$ cat src/rtl/czono_plus_ctrl.sv
// Sequencer for the constrained-zonotope Minkowski sum OUT = Z (+) W.
// Checks operand dims, streams center indices through the shared adder, writes sums back.
module czono_plus_ctrl #(
  parameter int NMAX       = 512,
  parameter int NGMAX      = 512,
  parameter int NCMAX      = 512,
  parameter int DATA_WIDTH = 32,
  parameter int ADD_LAT    = 1,
  localparam int NW = $clog2(NMAX + 1),
  localparam int IW = $clog2(NMAX),
  localparam int GW = $clog2(NGMAX + 1),
  localparam int CW = $clog2(NCMAX + 1)
) (
  input  logic                  clk_i,
  input  logic                  rstn_i,
  input  logic                  start_i,
  input  logic                  abort_i,
  input  logic [NW-1:0]         z_n_i,
  input  logic [NW-1:0]         w_n_i,
  input  logic [GW-1:0]         z_ng_i,
  input  logic [GW-1:0]         w_ng_i,
  input  logic [CW-1:0]         z_nc_i,
  input  logic [CW-1:0]         w_nc_i,
  output logic                  rd_vld_o,
  output logic [IW-1:0]         rd_idx_o,
  input  logic [DATA_WIDTH-1:0] sum_i,
  output logic                  wr_en_o,
  output logic [IW-1:0]         wr_addr_o,
  output logic [DATA_WIDTH-1:0] wr_data_o,
  output logic [NW-1:0]         out_n_o,
  output logic [GW:0]           out_ng_o,
  output logic [CW:0]           out_nc_o,
  output logic                  busy_o,
  output logic                  done_o,
  output logic                  err_o,
  output logic [1:0]            err_code_o
);

  typedef enum logic [2:0] {S_IDLE, S_CHECK, S_ISSUE, S_DRAIN, S_DONE, S_ERR} state_e;

  localparam logic [GW:0] NG_LIM = NGMAX[GW:0];
  localparam logic [CW:0] NC_LIM = NCMAX[CW:0];

  state_e          state_q, state_d;
  logic [NW-1:0]   z_n_q, z_n_d, w_n_q, w_n_d;
  logic [GW-1:0]   z_ng_q, z_ng_d, w_ng_q, w_ng_d;
  logic [CW-1:0]   z_nc_q, z_nc_d, w_nc_q, w_nc_d;
  logic [IW-1:0]   idx_q, idx_d;
  logic [NW-1:0]   out_n_q, out_n_d;
  logic [GW:0]     out_ng_q, out_ng_d, ng_sum;
  logic [CW:0]     out_nc_q, out_nc_d, nc_sum;
  logic [1:0]      err_code_q, err_code_d;
  logic            pipe_empty;

  assign ng_sum = {1'b0, z_ng_q} + {1'b0, w_ng_q};
  assign nc_sum = {1'b0, z_nc_q} + {1'b0, w_nc_q};

  always_comb begin
    state_d    = state_q;
    z_n_d      = z_n_q;
    w_n_d      = w_n_q;
    z_ng_d     = z_ng_q;
    w_ng_d     = w_ng_q;
    z_nc_d     = z_nc_q;
    w_nc_d     = w_nc_q;
    idx_d      = idx_q;
    out_n_d    = out_n_q;
    out_ng_d   = out_ng_q;
    out_nc_d   = out_nc_q;
    err_code_d = err_code_q;
    if (abort_i) begin
      state_d = S_IDLE;
    end else begin
      unique case (state_q)
        S_IDLE: if (start_i) begin
          z_n_d   = z_n_i;   w_n_d  = w_n_i;
          z_ng_d  = z_ng_i;  w_ng_d = w_ng_i;
          z_nc_d  = z_nc_i;  w_nc_d = w_nc_i;
          state_d = S_CHECK;
        end
        S_CHECK: begin
          out_ng_d = ng_sum;
          out_nc_d = nc_sum;
          out_n_d  = z_n_q;
          idx_d    = '0;
          // Error priority: n mismatch, then ng overflow, then nc overflow.
          if (z_n_q != w_n_q) begin
            state_d = S_ERR; err_code_d = 2'b01; out_n_d = '0;
          end else if (ng_sum > NG_LIM) begin
            state_d = S_ERR; err_code_d = 2'b10; out_n_d = '0;
          end else if (nc_sum > NC_LIM) begin
            state_d = S_ERR; err_code_d = 2'b11; out_n_d = '0;
          end else if (z_n_q == '0) begin
            state_d = S_DONE;
          end else begin
            state_d = S_ISSUE;
          end
        end
        S_ISSUE: begin
          idx_d = idx_q + 1'b1;
          if (NW'(idx_q) == z_n_q - NW'(1)) state_d = S_DRAIN;
        end
        S_DRAIN: if (pipe_empty) state_d = S_DONE;
        S_DONE:  state_d = S_IDLE;
        S_ERR:   state_d = S_IDLE;
        default: state_d = S_IDLE;
      endcase
    end
  end

  always_ff @(posedge clk_i or negedge rstn_i) begin
    if (!rstn_i) begin
      state_q    <= S_IDLE;
      z_n_q      <= '0;  w_n_q  <= '0;
      z_ng_q     <= '0;  w_ng_q <= '0;
      z_nc_q     <= '0;  w_nc_q <= '0;
      idx_q      <= '0;
      out_n_q    <= '0;
      out_ng_q   <= '0;
      out_nc_q   <= '0;
      err_code_q <= '0;
    end else begin
      state_q    <= state_d;
      z_n_q      <= z_n_d;   w_n_q  <= w_n_d;
      z_ng_q     <= z_ng_d;  w_ng_q <= w_ng_d;
      z_nc_q     <= z_nc_d;  w_nc_q <= w_nc_d;
      idx_q      <= idx_d;
      out_n_q    <= out_n_d;
      out_ng_q   <= out_ng_d;
      out_nc_q   <= out_nc_d;
      err_code_q <= err_code_d;
    end
  end

  assign rd_vld_o   = (state_q == S_ISSUE);
  assign rd_idx_o   = idx_q;
  assign busy_o     = (state_q != S_IDLE);
  assign done_o     = (state_q == S_DONE);
  assign err_o      = (state_q == S_ERR);
  assign err_code_o = err_o ? err_code_q : 2'b00;
  assign out_n_o    = out_n_q;
  assign out_ng_o   = out_ng_q;
  assign out_nc_o   = out_nc_q;
  assign wr_data_o  = sum_i;

  // Write pipe mirrors the adder latency so wr_addr lines up with sum_i.
  if (ADD_LAT > 0) begin : g_pipe
    logic [ADD_LAT-1:0]         vld_pipe_q;
    logic [ADD_LAT-1:0][IW-1:0] idx_pipe_q;
    always_ff @(posedge clk_i or negedge rstn_i) begin
      if (!rstn_i) begin
        vld_pipe_q <= '0;
        idx_pipe_q <= '0;
      end else begin
        vld_pipe_q[0] <= rd_vld_o & ~abort_i;
        idx_pipe_q[0] <= rd_idx_o;
        for (int s = 1; s < ADD_LAT; s++) begin
          vld_pipe_q[s] <= vld_pipe_q[s-1] & ~abort_i;
          idx_pipe_q[s] <= idx_pipe_q[s-1];
        end
      end
    end
    assign wr_en_o    = vld_pipe_q[ADD_LAT-1];
    assign wr_addr_o  = idx_pipe_q[ADD_LAT-1];
    assign pipe_empty = ~|vld_pipe_q;
  end else begin : g_nopipe
    assign wr_en_o    = rd_vld_o;
    assign wr_addr_o  = rd_idx_o;
    assign pipe_empty = 1'b1;
  end

endmodule

$ cat config.mk
export PLATFORM = asap7
export DESIGN_NAME = czono_plus_ctrl
export DESIGN_NICKNAME = d
export VERILOG_FILES = /design/src/rtl/czono_plus_ctrl.sv
export SDC_FILE = /design/constraint.sdc
export NUM_CORES = 1
export LEC_CHECK = 0
export ABC_CLOCK_PERIOD_IN_PS = 750
export BUFFER_PORTS_ARGS = -buffer_cell BUFx3_ASAP7_75t_R
export CELL_PAD_IN_SITES_DETAIL_PLACEMENT = 0
export CELL_PAD_IN_SITES_GLOBAL_PLACEMENT = 2
export CORE_MARGIN = 2
export CORE_UTILIZATION = 36
export CORNER = WC
export CTS_CLUSTER_SIZE = 10
export DETAILED_ROUTE_END_ITERATION = 8
export PLACE_DENSITY_LB_ADDON = 0.12
export SKIP_CTS_REPAIR_TIMING = 1
export SYNTH_ARGS = -nofsm -noshare
export SYNTH_HDL_FRONTEND = slang
export SYNTH_SLANG_ARGS = --single-unit
$ cat constraint.sdc
# times in ps, capacitances in fF
create_clock -name clk_i -period 750 [get_ports clk_i]
set_clock_uncertainty 5 [all_clocks]
set_input_delay 112.5 -clock clk_i [delete_from_list [all_inputs] [get_ports clk_i]]
set_output_delay 112.5 -clock clk_i [all_outputs]
set_load 3 [all_outputs]
==> results of run 1 <==
-- per-layer routing --
metal | part of all wire | vias to the layer above
M7 | 0 | -
M6 | 0.0014 | 0
M5 | 0.058 | 16
M4 | 0.086 | 139
M3 | 0.47 | 314
M2 | 0.39 | 3521
M1 | - | 2441
-- cell usage in the layout, fill, tap and decap left out, types with 3 or more instances in the layout --
cell	count
AOI21x1	3
BUFx3	120
AND5x1	4
AND3x1	19
AND4x1	7
OA211x2	10
INVx1	79
OR5x1	3
XNOR2x2	38
AO21x1	77
OA222x2	3
MAJx2	12
OR3x1	16
NOR2x1	74
BUFx2	4
OR4x1	8
OA21x2	23
TIEHIx1	116
NAND2x1	27
OA22x2	4
AND2x2	26
DFFASRHQNx1	116
FAx1	3
OR2x2	8
BUFx10	20
XOR2x2	13
OAI21x1	3
AO22x2	9
INVx3	3
-- layout make-up --
type / count / area [um^2] / area share
multi-input cells: 410 / 44.44 / 0.3816
tie cells: 116 / 5.074 / 0.04357
well taps: 120 / 3.499 / 0.03005
clock inverters: 6 / 0.4957 / 0.004256
clock buffers: 24 / 4.505 / 0.03868
inverters: 79 / 3.455 / 0.02967
repair buffers: 125 / 11.02 / 0.09464
flip-flops and latches: 116 / 43.97 / 0.3776
-- stage by stage --
step                      setup slack, ps  instance area, um^2    util  total power [mW]
after floorplan                     92.87                102.0       -            0.6452
after global placement              70.65                111.5  0.4219            0.7044
after detailed placement            64.80                111.5  0.4219            0.7081
after CTS                           59.89                116.5  0.4408            0.8690
after global routing                36.45                116.5  0.4408            0.8977
final                               61.31                116.5  0.4408            0.8615
-- worst reg2reg max path: stages, from the launching register on --
cell and delay, ps:
DFFASRHQNx1 111, NOR2x1 31, FAx1 40, INVx1 30
FAx1 40, MAJx2 57, OA221x2 55, NOR2x1 21
XNOR2x2 56, OR5x1 70, AND2x2 46, NOR3x2 45
AO22x1 47
-- power by group through the flow --
| stage | clock network (mW) | logic (mW) | registers [mW] |
|---|---|---|---|
| final | 0.159 | 0.433 | 0.269 |
| after global placement | 0 | 0.432 | 0.272 |
| after global routing | 0.167 | 0.456 | 0.275 |
| after CTS | 0.162 | 0.437 | 0.270 |
| after detailed placement | 0 | 0.436 | 0.272 |
| after floorplan | 0 | 0.400 | 0.245 |
-- kinds of logic after synthesis --
group | Yosys count | share of synthesized area
AOI/OAI and AO/OA | 148 | 0.1658
DFF | 116 | 0.4537
and+or+nand+nor | 195 | 0.1840
buffers and inverters | 146 | 0.08739
xor gates and xnor gates | 52 | 0.08619
other | 1 | 0.0004513
adders and majority gates | 15 | 0.02256
-- worst paths after layout --
kind                                                end  cells after the start  slack [ps]                    start
worst max-delay path             out_n_o[9]$_DFFE_PN0P_                     12          61    w_nc_q[0]$_DFFE_PN0P_
worst min-delay path              w_ng_q[8]$_DFFE_PN0P_                      1           7                   rstn_i
worst max register to register   out_n_o[9]$_DFFE_PN0P_                     12          61    w_nc_q[0]$_DFFE_PN0P_
worst min register to register  rd_idx_o[8]$_DFFE_PN0P_                      1          90  rd_idx_o[8]$_DFFE_PN0P_
max in group asynchronous       out_nc_o[3]$_DFFE_PN0P_                      2         506                   rstn_i
min in group clk_i                 w_n_q[9]$_DFFE_PN0P_                      2          11                 w_n_i[9]
-- sequential cells by signal (all words and copies together), names as in the netlist, 9 cells and up --
name	cells
z_n_q	10
w_ng_q	10
w_nc_q	10
out_ng_o	11
rd_idx_o	9
wr_addr_o	9
out_nc_o	11
z_nc_q	10
z_ng_q	10
out_n_o	10
w_n_q	10
==> flow_metrics.env, run 1 <==
export IMPL_status="completed"
export IMPL_die_area_um2=416.5
export IMPL_m4_usage=0.02686
export IMPL_rsz0062_at_grt="false"
export IMPL_hold_path_class="input port to asynchronous set/reset pin"
export IMPL_slowest_stage="DFFASRHQNx1"
export IMPL_synth_avg_cell_area_um2=0.1440
export IMPL_ys_async_sr_fraction=1.000
export IMPL_cts_max_path_buffers=2
export IMPL_crit_path_start_kind="flip-flop"
export IMPL_drtIter0Drc=184
export IMPL_required_ps=832
export IMPL_dpl_cell_count=966
export IMPL_m3_usage=0.1198
export IMPL_max_stage_delay_ps=111
export IMPL_syn_area_um2=96.93
export IMPL_fp_dieH_um=20.41
export IMPL_p_clk_frac=0.184
export IMPL_p_leak_nw=1177
export IMPL_start_util=0.3669
export IMPL_path_cells="NOR2x1 -> FAx1 -> INVx1 -> FAx1 -> MAJx2 -> OA221x2 -> NOR2x1 -> XNOR2x2 -> OR5x1 -> AND2x2 -> NOR3x2 -> AO22x1"
export IMPL_p_int_mw=0.5449
export IMPL_instances_no_fill=996
export IMPL_pwr_share_seq=0.313
export IMPL_synth_area_leader_cell="DFFASRHQNx1"
export IMPL_area_delta_synth_final_pct=20.16
export IMPL_n_antenna_cell=0
export IMPL_ys_types=41
export IMPL_drt_antenna_violating_nets=0
export IMPL_clockRootBuffer="BUFx4"
export IMPL_row_count=60
export IMPL_grtUsagem2=0.1372
export IMPL_die_width_um=20.41
export IMPL_path_clk_slew_ps=23
export IMPL_cts_sink_count=116
export IMPL_final_max_slew_viol_count=0
export IMPL_cts_buffers=17
export IMPL_synth_top_area_frac=0.4537
export IMPL_crit_type="flip-flop to flip-flop"
export IMPL_setup_violations=0
export IMPL_m4_length_um=184
export IMPL_routabilityCongestion=0.5421
export IMPL_detail_route_wl_per_cell_um=2.161
export IMPL_combPwrFrac=0.503
export IMPL_ys_top_cells_by_area="DFFASRHQNx1, AO21x1, NOR2x1"
export IMPL_synth_most_common_cell="DFFASRHQNx1"
export IMPL_hpwl_mm=1.673
export IMPL_nets=964
export IMPL_via_count=6431
export IMPL_port_buffers=120
export IMPL_m2_length_um=832
export IMPL_synth_commonest_cells="DFFASRHQNx1, INVx1, AO21x1, NOR2x1, BUFx2"
export IMPL_setup_tns_ps=0
export IMPL_grt_first_pass_wirelength_mm=3.320
export IMPL_grt_overflow=0
export IMPL_hold_violations=0
export IMPL_yosysSeqAreaShare=0.4537
export IMPL_synthCells=673
export IMPL_m3_length_mm=1.007
export IMPL_min_period_over_period=0.9183
export IMPL_p_sw_frac=0.3661
export IMPL_io_pin_count=185
export IMPL_path_delay_family="simple AND/OR/NAND/NOR gates"
export IMPL_power_switching_mw=0.3153
export IMPL_clock_latency_ps=124
export IMPL_grt_busiest_layer="M2"
export IMPL_via_per_inst=6.457
export IMPL_yosys_warnings=1
export IMPL_fp_coreArea_um2=264.2
export IMPL_holdWs_ps=7.476
export IMPL_max_vdd_ir_drop_mv=3.120
export IMPL_grt_pass1_vias=6105
export IMPL_worstMarginPinSlew_ps=264.0
export IMPL_routed_wl_mm=2.152
export IMPL_htreeDepth=4
export IMPL_fillers=1350
export IMPL_path_buf_inv=1
export IMPL_fmax_mhz=1452
export IMPL_grt_use_total=0.06271
export IMPL_grt_max_degree=90
export IMPL_drt_pass1_iterations=4
export IMPL_critPathArrivalTime_ps=771
export IMPL_layout_drive_gt1_share=0.3505
export IMPL_power_density_mw_per_mm2=7397
export IMPL_slew_headroom=0.1749
export IMPL_cts_tree="done"
export IMPL_synth_seq_cells=116
export IMPL_drc=0
export IMPL_period_minus_slack_ps=688.7
export IMPL_critPathMaxFanout=12
export IMPL_endpoint_kind="flip-flop"
export IMPL_synthFlopType="DFFASRHQNx1"
export IMPL_cap_violations=0
(Power assumes the default switching activity.)
==> inputs of run 2 (changes only) <==
ABC_AREA = 1   (was default)
CORE_ASPECT_RATIO = 1.75   (was default)
==> run 2 against run 1 <==
  * Sequential share of layout area down 2.1 points
  * Critical path type unchanged
  * Global-route usage up 0.14 points
  * Count of clock-buffer cells in the layout up 6
  * Synthesized area up 3.5%
  * Clock power up 34%
  * Via count up 2.5%
==> flow_metrics.env, run 2 <==
export IMPL_fmax_mhz=1423
export IMPL_dp_slack_ps=49.42
export IMPL_ys_async_sr_fraction=1.000
export IMPL_worstMarginPinSlew_ps=265.2
export IMPL_reg2reg_setup_slack_ps=47
export IMPL_m4_usage=0.02635
export IMPL_yosys_warnings=1
export IMPL_area_delta_synth_final_pct=22.94
export IMPL_max_stage_delay_ps=110
export IMPL_hold_end="w_ng_q[5]$_DFFE_PN0P_"
export IMPL_hpwl_mm=1.746
export IMPL_path_clk_slew_ps=17
export IMPL_required_ps=821
export IMPL_synth_avg_cell_area_um2=0.1373
export IMPL_r2r_start="w_nc_q[0]$_DFFE_PN0P_"
export IMPL_final_max_slew_viol_count=0
export IMPL_row_count=81
export IMPL_die_width_um=16.62
export IMPL_crit_type="flip-flop to flip-flop"
export IMPL_grt_use_total=0.06411
export IMPL_fillers=1466
export IMPL_ys_types=39
export IMPL_synthFlopType="DFFASRHQNx1"
export IMPL_m3_usage=0.1360
export IMPL_cts_sink_count=116
export IMPL_period_minus_slack_ps=702.5
export IMPL_layout_drive_gt1_share=0.3053
export IMPL_fp_dieH_um=26.09
export IMPL_fp_coreArea_um2=274.0
export IMPL_clock_latency_ps=114
export IMPL_setup_violations=0
export IMPL_synth_most_common_cell="DFFASRHQNx1"
export IMPL_grt_busiest_layer="M3"
export IMPL_fin_util=0.4502
export IMPL_yosysSeqAreaShare=0.4382
export IMPL_max_vdd_ir_drop_mv=1.790
export IMPL_cap_violations=0
export IMPL_setup_ws_ps=47.50
export IMPL_status="completed"
export IMPL_nets=1026
export IMPL_port_buffers=120
export IMPL_endpoint_kind="flip-flop"
export IMPL_min_from="w_ng_i[5]"
export IMPL_slowest_stage="DFFASRHQNx1"
export IMPL_ys_top_cells_by_area="DFFASRHQNx1, NAND2x1, AND3x1"
export IMPL_drt_pass1_iterations=4
export IMPL_m2_length_um=820
export IMPL_placed_area_um2=116.3
export IMPL_grt_pass1_vias=6457
export IMPL_via_per_inst=5.982
export IMPL_grt_overflow=0
export IMPL_synthCells=731
export IMPL_slew_headroom=0.1712
export IMPL_start_util=0.3662
export IMPL_critPathArrivalTime_ps=774
export IMPL_hold_violations=0
export IMPL_die_area_um2=433.5
export IMPL_grtUsagem2=0.1251
export IMPL_clockRootBuffer="BUFx8"
export IMPL_grt_max_degree=65
export IMPL_cts_tree="done"
export IMPL_cts_buffers=17
export IMPL_drc=0
export IMPL_final_common_cell="BUFx3"
export IMPL_htreeDepth=4
export IMPL_n_antenna_cell=0
export IMPL_rsz0062_at_grt="false"
export IMPL_holdPathStages=2
export IMPL_via_count=6592
export IMPL_synth_commonest_cells="DFFASRHQNx1, INVx1, NAND2x1, BUFx2, AND3x1"
export IMPL_regToRegEndpoint="err_code_q[1]$_DFFE_PN0P_"
export IMPL_drt_antenna_violating_nets=0
export IMPL_min_period_over_period=0.9367
export IMPL_hold_path_class="input port to flip-flop"
export IMPL_design_area_um2=123.4
export IMPL_io_pin_count=185
export IMPL_setup_tns_ps=0
export IMPL_drtIter0Drc=132
export IMPL_detail_route_wl_per_cell_um=2.012
export IMPL_cts_max_path_buffers=2
export IMPL_power_density_mw_per_mm2=6027
export IMPL_synth_seq_cells=116
export IMPL_syn_area_um2=100.3
export IMPL_grt_first_pass_wirelength_mm=3.504
export IMPL_path_cells="NOR2x1 -> FAx1 -> INVx2 -> FAx1 -> AND3x1 -> OAI21x1 -> INVx1 -> OAI21x1 -> AOI21x1 -> NAND2x1 -> OAI21x1 -> NAND2x2 -> NOR2x2 -> INVx3 -> NAND2x2 -> NAND2x1 -> NAND2x2"
export IMPL_critPathMaxFanout=12
export IMPL_p_leak_nw=1231
export IMPL_crit_path_start_kind="flip-flop"
export IMPL_m3_length_mm=1.130
export IMPL_reg2reg_depth=17
export IMPL_m4_length_um=167
export IMPL_synth_area_leader_cell="DFFASRHQNx1"
export IMPL_layout_common_cells="BUFx3, DFFASRHQNx1, TIEHIx1"
export IMPL_synth_top_area_frac=0.4382
export IMPL_routed_wl_mm=2.217
export IMPL_routabilityCongestion=0.5431
==> run 2: logic make-up after synthesis <==
group	after synthesis	synth area share
other	1	0.0004359
flip-flops	116	0.4382
AND/OR/NAND/NOR	232	0.2193
XOR/XNOR	43	0.06917
AO/OA/AOI/OAI	158	0.1661
adder cells (fa/ha/maj)	5	0.008718
buffers and inverters	176	0.09808
==> run 2: cell type report <==
class                   count  area [um^2]  area share
multi-input cells         438        46.48      0.3768
clock inverters             2       0.1458    0.001182
repair buffers            125        10.96     0.08888
well taps                 162        4.724     0.03829
tie cells                 116        5.074     0.04113
flip-flops and latches    116        43.97      0.3565
inverters                 113        5.103     0.04137
clock buffers              30        6.896     0.05590
==> run 2: metal layers <==
layer | part of all wire | up-vias
M7 | 0 | -
M2 | 0.37 | 3628
M4 | 0.075 | 102
M1 | - | 2557
M3 | 0.51 | 303
M6 | 0 | 0
M5 | 0.045 | 2
==> run 2: worst max path at each step <==
stage / start / to / slack (ps) / depth (start not counted)
after floorplan: w_nc_q[0]$_DFFE_PN0P_ / err_code_q[1]$_DFFE_PN0P_ / 124 / 17
after CTS: z_ng_q[1]$_DFFE_PN0P_ / err_code_q[1]$_DFFE_PN0P_ / 43 / 12
final: w_nc_q[0]$_DFFE_PN0P_ / err_code_q[1]$_DFFE_PN0P_ / 47 / 17
after global routing: w_nc_q[0]$_DFFE_PN0P_ / err_code_q[1]$_DFFE_PN0P_ / 6 / 17
after global placement: w_nc_q[0]$_DFFE_PN0P_ / err_code_q[1]$_DFFE_PN0P_ / 60 / 17
after detailed placement: w_nc_q[0]$_DFFE_PN0P_ / err_code_q[1]$_DFFE_PN0P_ / 49 / 17
==> run 2: power breakdown <==
group          leakage (nW)  switching, mW  internal (mW)
logic                   818          0.162          0.153
registers               267         0.0391          0.175
clock network           146         0.0644          0.149
==> run 2: worst max-delay path: cells and delay by family, from the launching register on <==
family / cells / cell delay (ps)
AND/OR/NAND/NOR: 8 / 250
flip-flops: 1 / 110
buffers and inverters: 3 / 76
adder cells (fa/ha/maj): 2 / 138
AO/OA/AOI/OAI: 4 / 86
==> run 2: through the flow <==
stage / power, mW / cells / hold slack (ps)
6_report: 0.7435 / 1102 / 26.49
5_1_grt: 0.7764 / 1102 / 20.32
4_1_cts: 0.7530 / 1102 / 18.03
3_5_place_dp: 0.5364 / 1070 / 80.91
3_3_place_gp: 0.5340 / 1070 / 78.68
2_1_floorplan: 0.4793 / 846 / 74.03
==> inputs of run 3 (changes only) <==
ABC_AREA = default   (was 1)
GPL_TIMING_DRIVEN = 0   (was default)
SETUP_SLACK_MARGIN = 20.0   (was default)
==> run 3 against run 2 <==
  * Sequential cell count did not move
  * Hold slack got worse by 19 ps
  * Maximum frequency rose by 0.37%
  * Count of clock-buffer cells in the layout fell by 1
  * Utilization rose by 3.8 points
  * Cell count rose by 2.7%
  * Non-clock buffer count rose by 96
  * Via count rose by 3.2%
  * Worst setup slack improved by 2.6 ps
  * Total power rose by 28%
  * Largest cell class unchanged
  * Global-route usage rose by 0.60 points
==> flow_metrics.env, run 3 (synthesis results as in run 1) <==
export IMPL_status="completed"
export IMPL_hold_path_class="input port to asynchronous set/reset pin"
export IMPL_r2r_start="w_nc_q[0]$_DFFE_PN0P_"
export IMPL_drt_antenna_violating_nets=0
export IMPL_clock_latency_ps=114
export IMPL_slowest_stage="DFFASRHQNx1"
export IMPL_fmax_mhz=1429
export IMPL_worstMarginPinSlew_ps=133.3
export IMPL_fp_dieH_um=25.71
export IMPL_dpl_cell_count=1100
export IMPL_via_per_inst=6.011
export IMPL_drt_pass1_iterations=4
export IMPL_p_leak_nw=1374
export IMPL_fillers=1453
export IMPL_power_density_mw_per_mm2=7435
export IMPL_drc=0
export IMPL_fp_coreArea_um2=262.6
export IMPL_die_area_um2=421.6
export IMPL_instances_no_fill=1132
export IMPL_die_width_um=16.40
export IMPL_grt_max_degree=44
export IMPL_min_period_over_period=0.9333
export IMPL_reg2reg_setup_slack_ps=50
export IMPL_grt_pass1_vias=6453
export IMPL_required_ps=822
export IMPL_crit_path_start_kind="flip-flop"
export IMPL_clockRootBuffer="BUFx8"
export IMPL_port_buffers=152
export IMPL_final_max_slew_viol_count=0
export IMPL_n_antenna_cell=0
export IMPL_routabilityCongestion=0.5536
export IMPL_layout_common_cells="BUFx3, DFFASRHQNx1, TIEHIx1"
export IMPL_grt_first_pass_wirelength_mm=3.639
export IMPL_crit_type="flip-flop to flip-flop"
export IMPL_hold_violations=0
export IMPL_period_minus_slack_ps=699.9
export IMPL_power_total_mw=0.9543
export IMPL_final_common_cell="BUFx3"
export IMPL_detail_route_wl_per_cell_um=2.123
export IMPL_reg2reg_depth=13
export IMPL_drtIter0Drc=100
export IMPL_area_delta_synth_final_pct=32.42
export IMPL_max_stage_delay_ps=109
export IMPL_regToRegEndpoint="out_n_o[3]$_DFFE_PN0P_"
export IMPL_cap_violations=0
export IMPL_max_vdd_ir_drop_mv=2.077
export IMPL_rsz0062_at_grt="false"
export IMPL_setup_ws_ps=50.06
export IMPL_grt_use_total=0.07011
export IMPL_path_cells="NOR2x1 -> FAx1 -> INVx1 -> FAx1 -> MAJx2 -> OA221x2 -> NOR2x1 -> XNOR2x2 -> OR5x1 -> AND2x2 -> NOR3x2 -> BUFx6f -> AO22x2"
export IMPL_io_pin_count=185
export IMPL_via_count=6805
export IMPL_dp_slack_ps=54.77
export IMPL_critPathArrivalTime_ps=772
export IMPL_critPathMaxFanout=10
export IMPL_path_buf_inv=2
export IMPL_cts_max_path_buffers=2
export IMPL_slew_headroom=0.5834
export IMPL_nets=1060
export IMPL_start_util=0.3691
export IMPL_layout_drive_gt1_share=0.4158
export IMPL_htreeDepth=4
export IMPL_cts_tree="done"
export IMPL_row_count=79
export IMPL_endpoint_kind="flip-flop"
export IMPL_path_clk_slew_ps=17
export IMPL_cts_sink_count=116
export IMPL_cts_buffers=17
export IMPL_setup_violations=0
export IMPL_path_delay_family="simple AND/OR/NAND/NOR gates"
export IMPL_hpwl_mm=1.974
export IMPL_grt_overflow=0
export IMPL_routed_wl_mm=2.403
export IMPL_setup_tns_ps=0
## run 3: cell type report
type | count | area [um^2] | area share
multi-input cells | 410 | 44.44 | 0.3462
flip-flops and latches | 116 | 43.97 | 0.3426
repair buffers | 154 | 14.08 | 0.1097
clock buffers | 29 | 7.465 | 0.05816
tie cells | 116 | 5.074 | 0.03953
plain buffers | 67 | 5.016 | 0.03908
well taps | 158 | 4.607 | 0.03590
inverters | 79 | 3.455 | 0.02692
clock inverters | 3 | 0.2333 | 0.001818
## run 3: worst max-delay path by stage
| stage | startpoint | endpoint | slack [ps] | depth (start not counted) |
|---|---|---|---|---|
| floorplan | w_nc_q[0]$_DFFE_PN0P_ | out_n_o[0]$_DFFE_PN0P_ | 93 | 13 |
| global placement | w_nc_q[0]$_DFFE_PN0P_ | out_n_o[4]$_DFFE_PN0P_ | 57 | 13 |
| detailed placement | w_nc_q[0]$_DFFE_PN0P_ | out_n_o[4]$_DFFE_PN0P_ | 55 | 13 |
| CTS | w_nc_q[0]$_DFFE_PN0P_ | out_n_o[3]$_DFFE_PN0P_ | 47 | 13 |
| global route | z_nc_q[0]$_DFFE_PN0P_ | out_n_o[3]$_DFFE_PN0P_ | 26 | 13 |
| finish | w_nc_q[0]$_DFFE_PN0P_ | out_n_o[3]$_DFFE_PN0P_ | 50 | 13 |
## run 3: per-stage QoR
stage | cell area, um^2 | util | hold slack (ps)
floorplan | 102.0 | - | 79.25
global placement | 119.9 | 0.4564 | 91.48
detailed placement | 120.7 | 0.4594 | 91.43
CTS | 128.3 | 0.4887 | 8.858
global route | 128.3 | 0.4887 | 8.455
finish | 128.3 | 0.4887 | 7.458
## run 3: layer usage
layer	track usage	wire length, um
M7	0	0
M6	0	0
M5	0.02668	101
M4	0.04111	292
M3	0.1425	1190
M2	0.1334	818
## run 3: where the power goes
| part | switching (mW) | internal, mW |
|---|---|---|
| logic | 0.213 | 0.259 |
| clock network | 0.0672 | 0.165 |
| registers | 0.0486 | 0.200 |
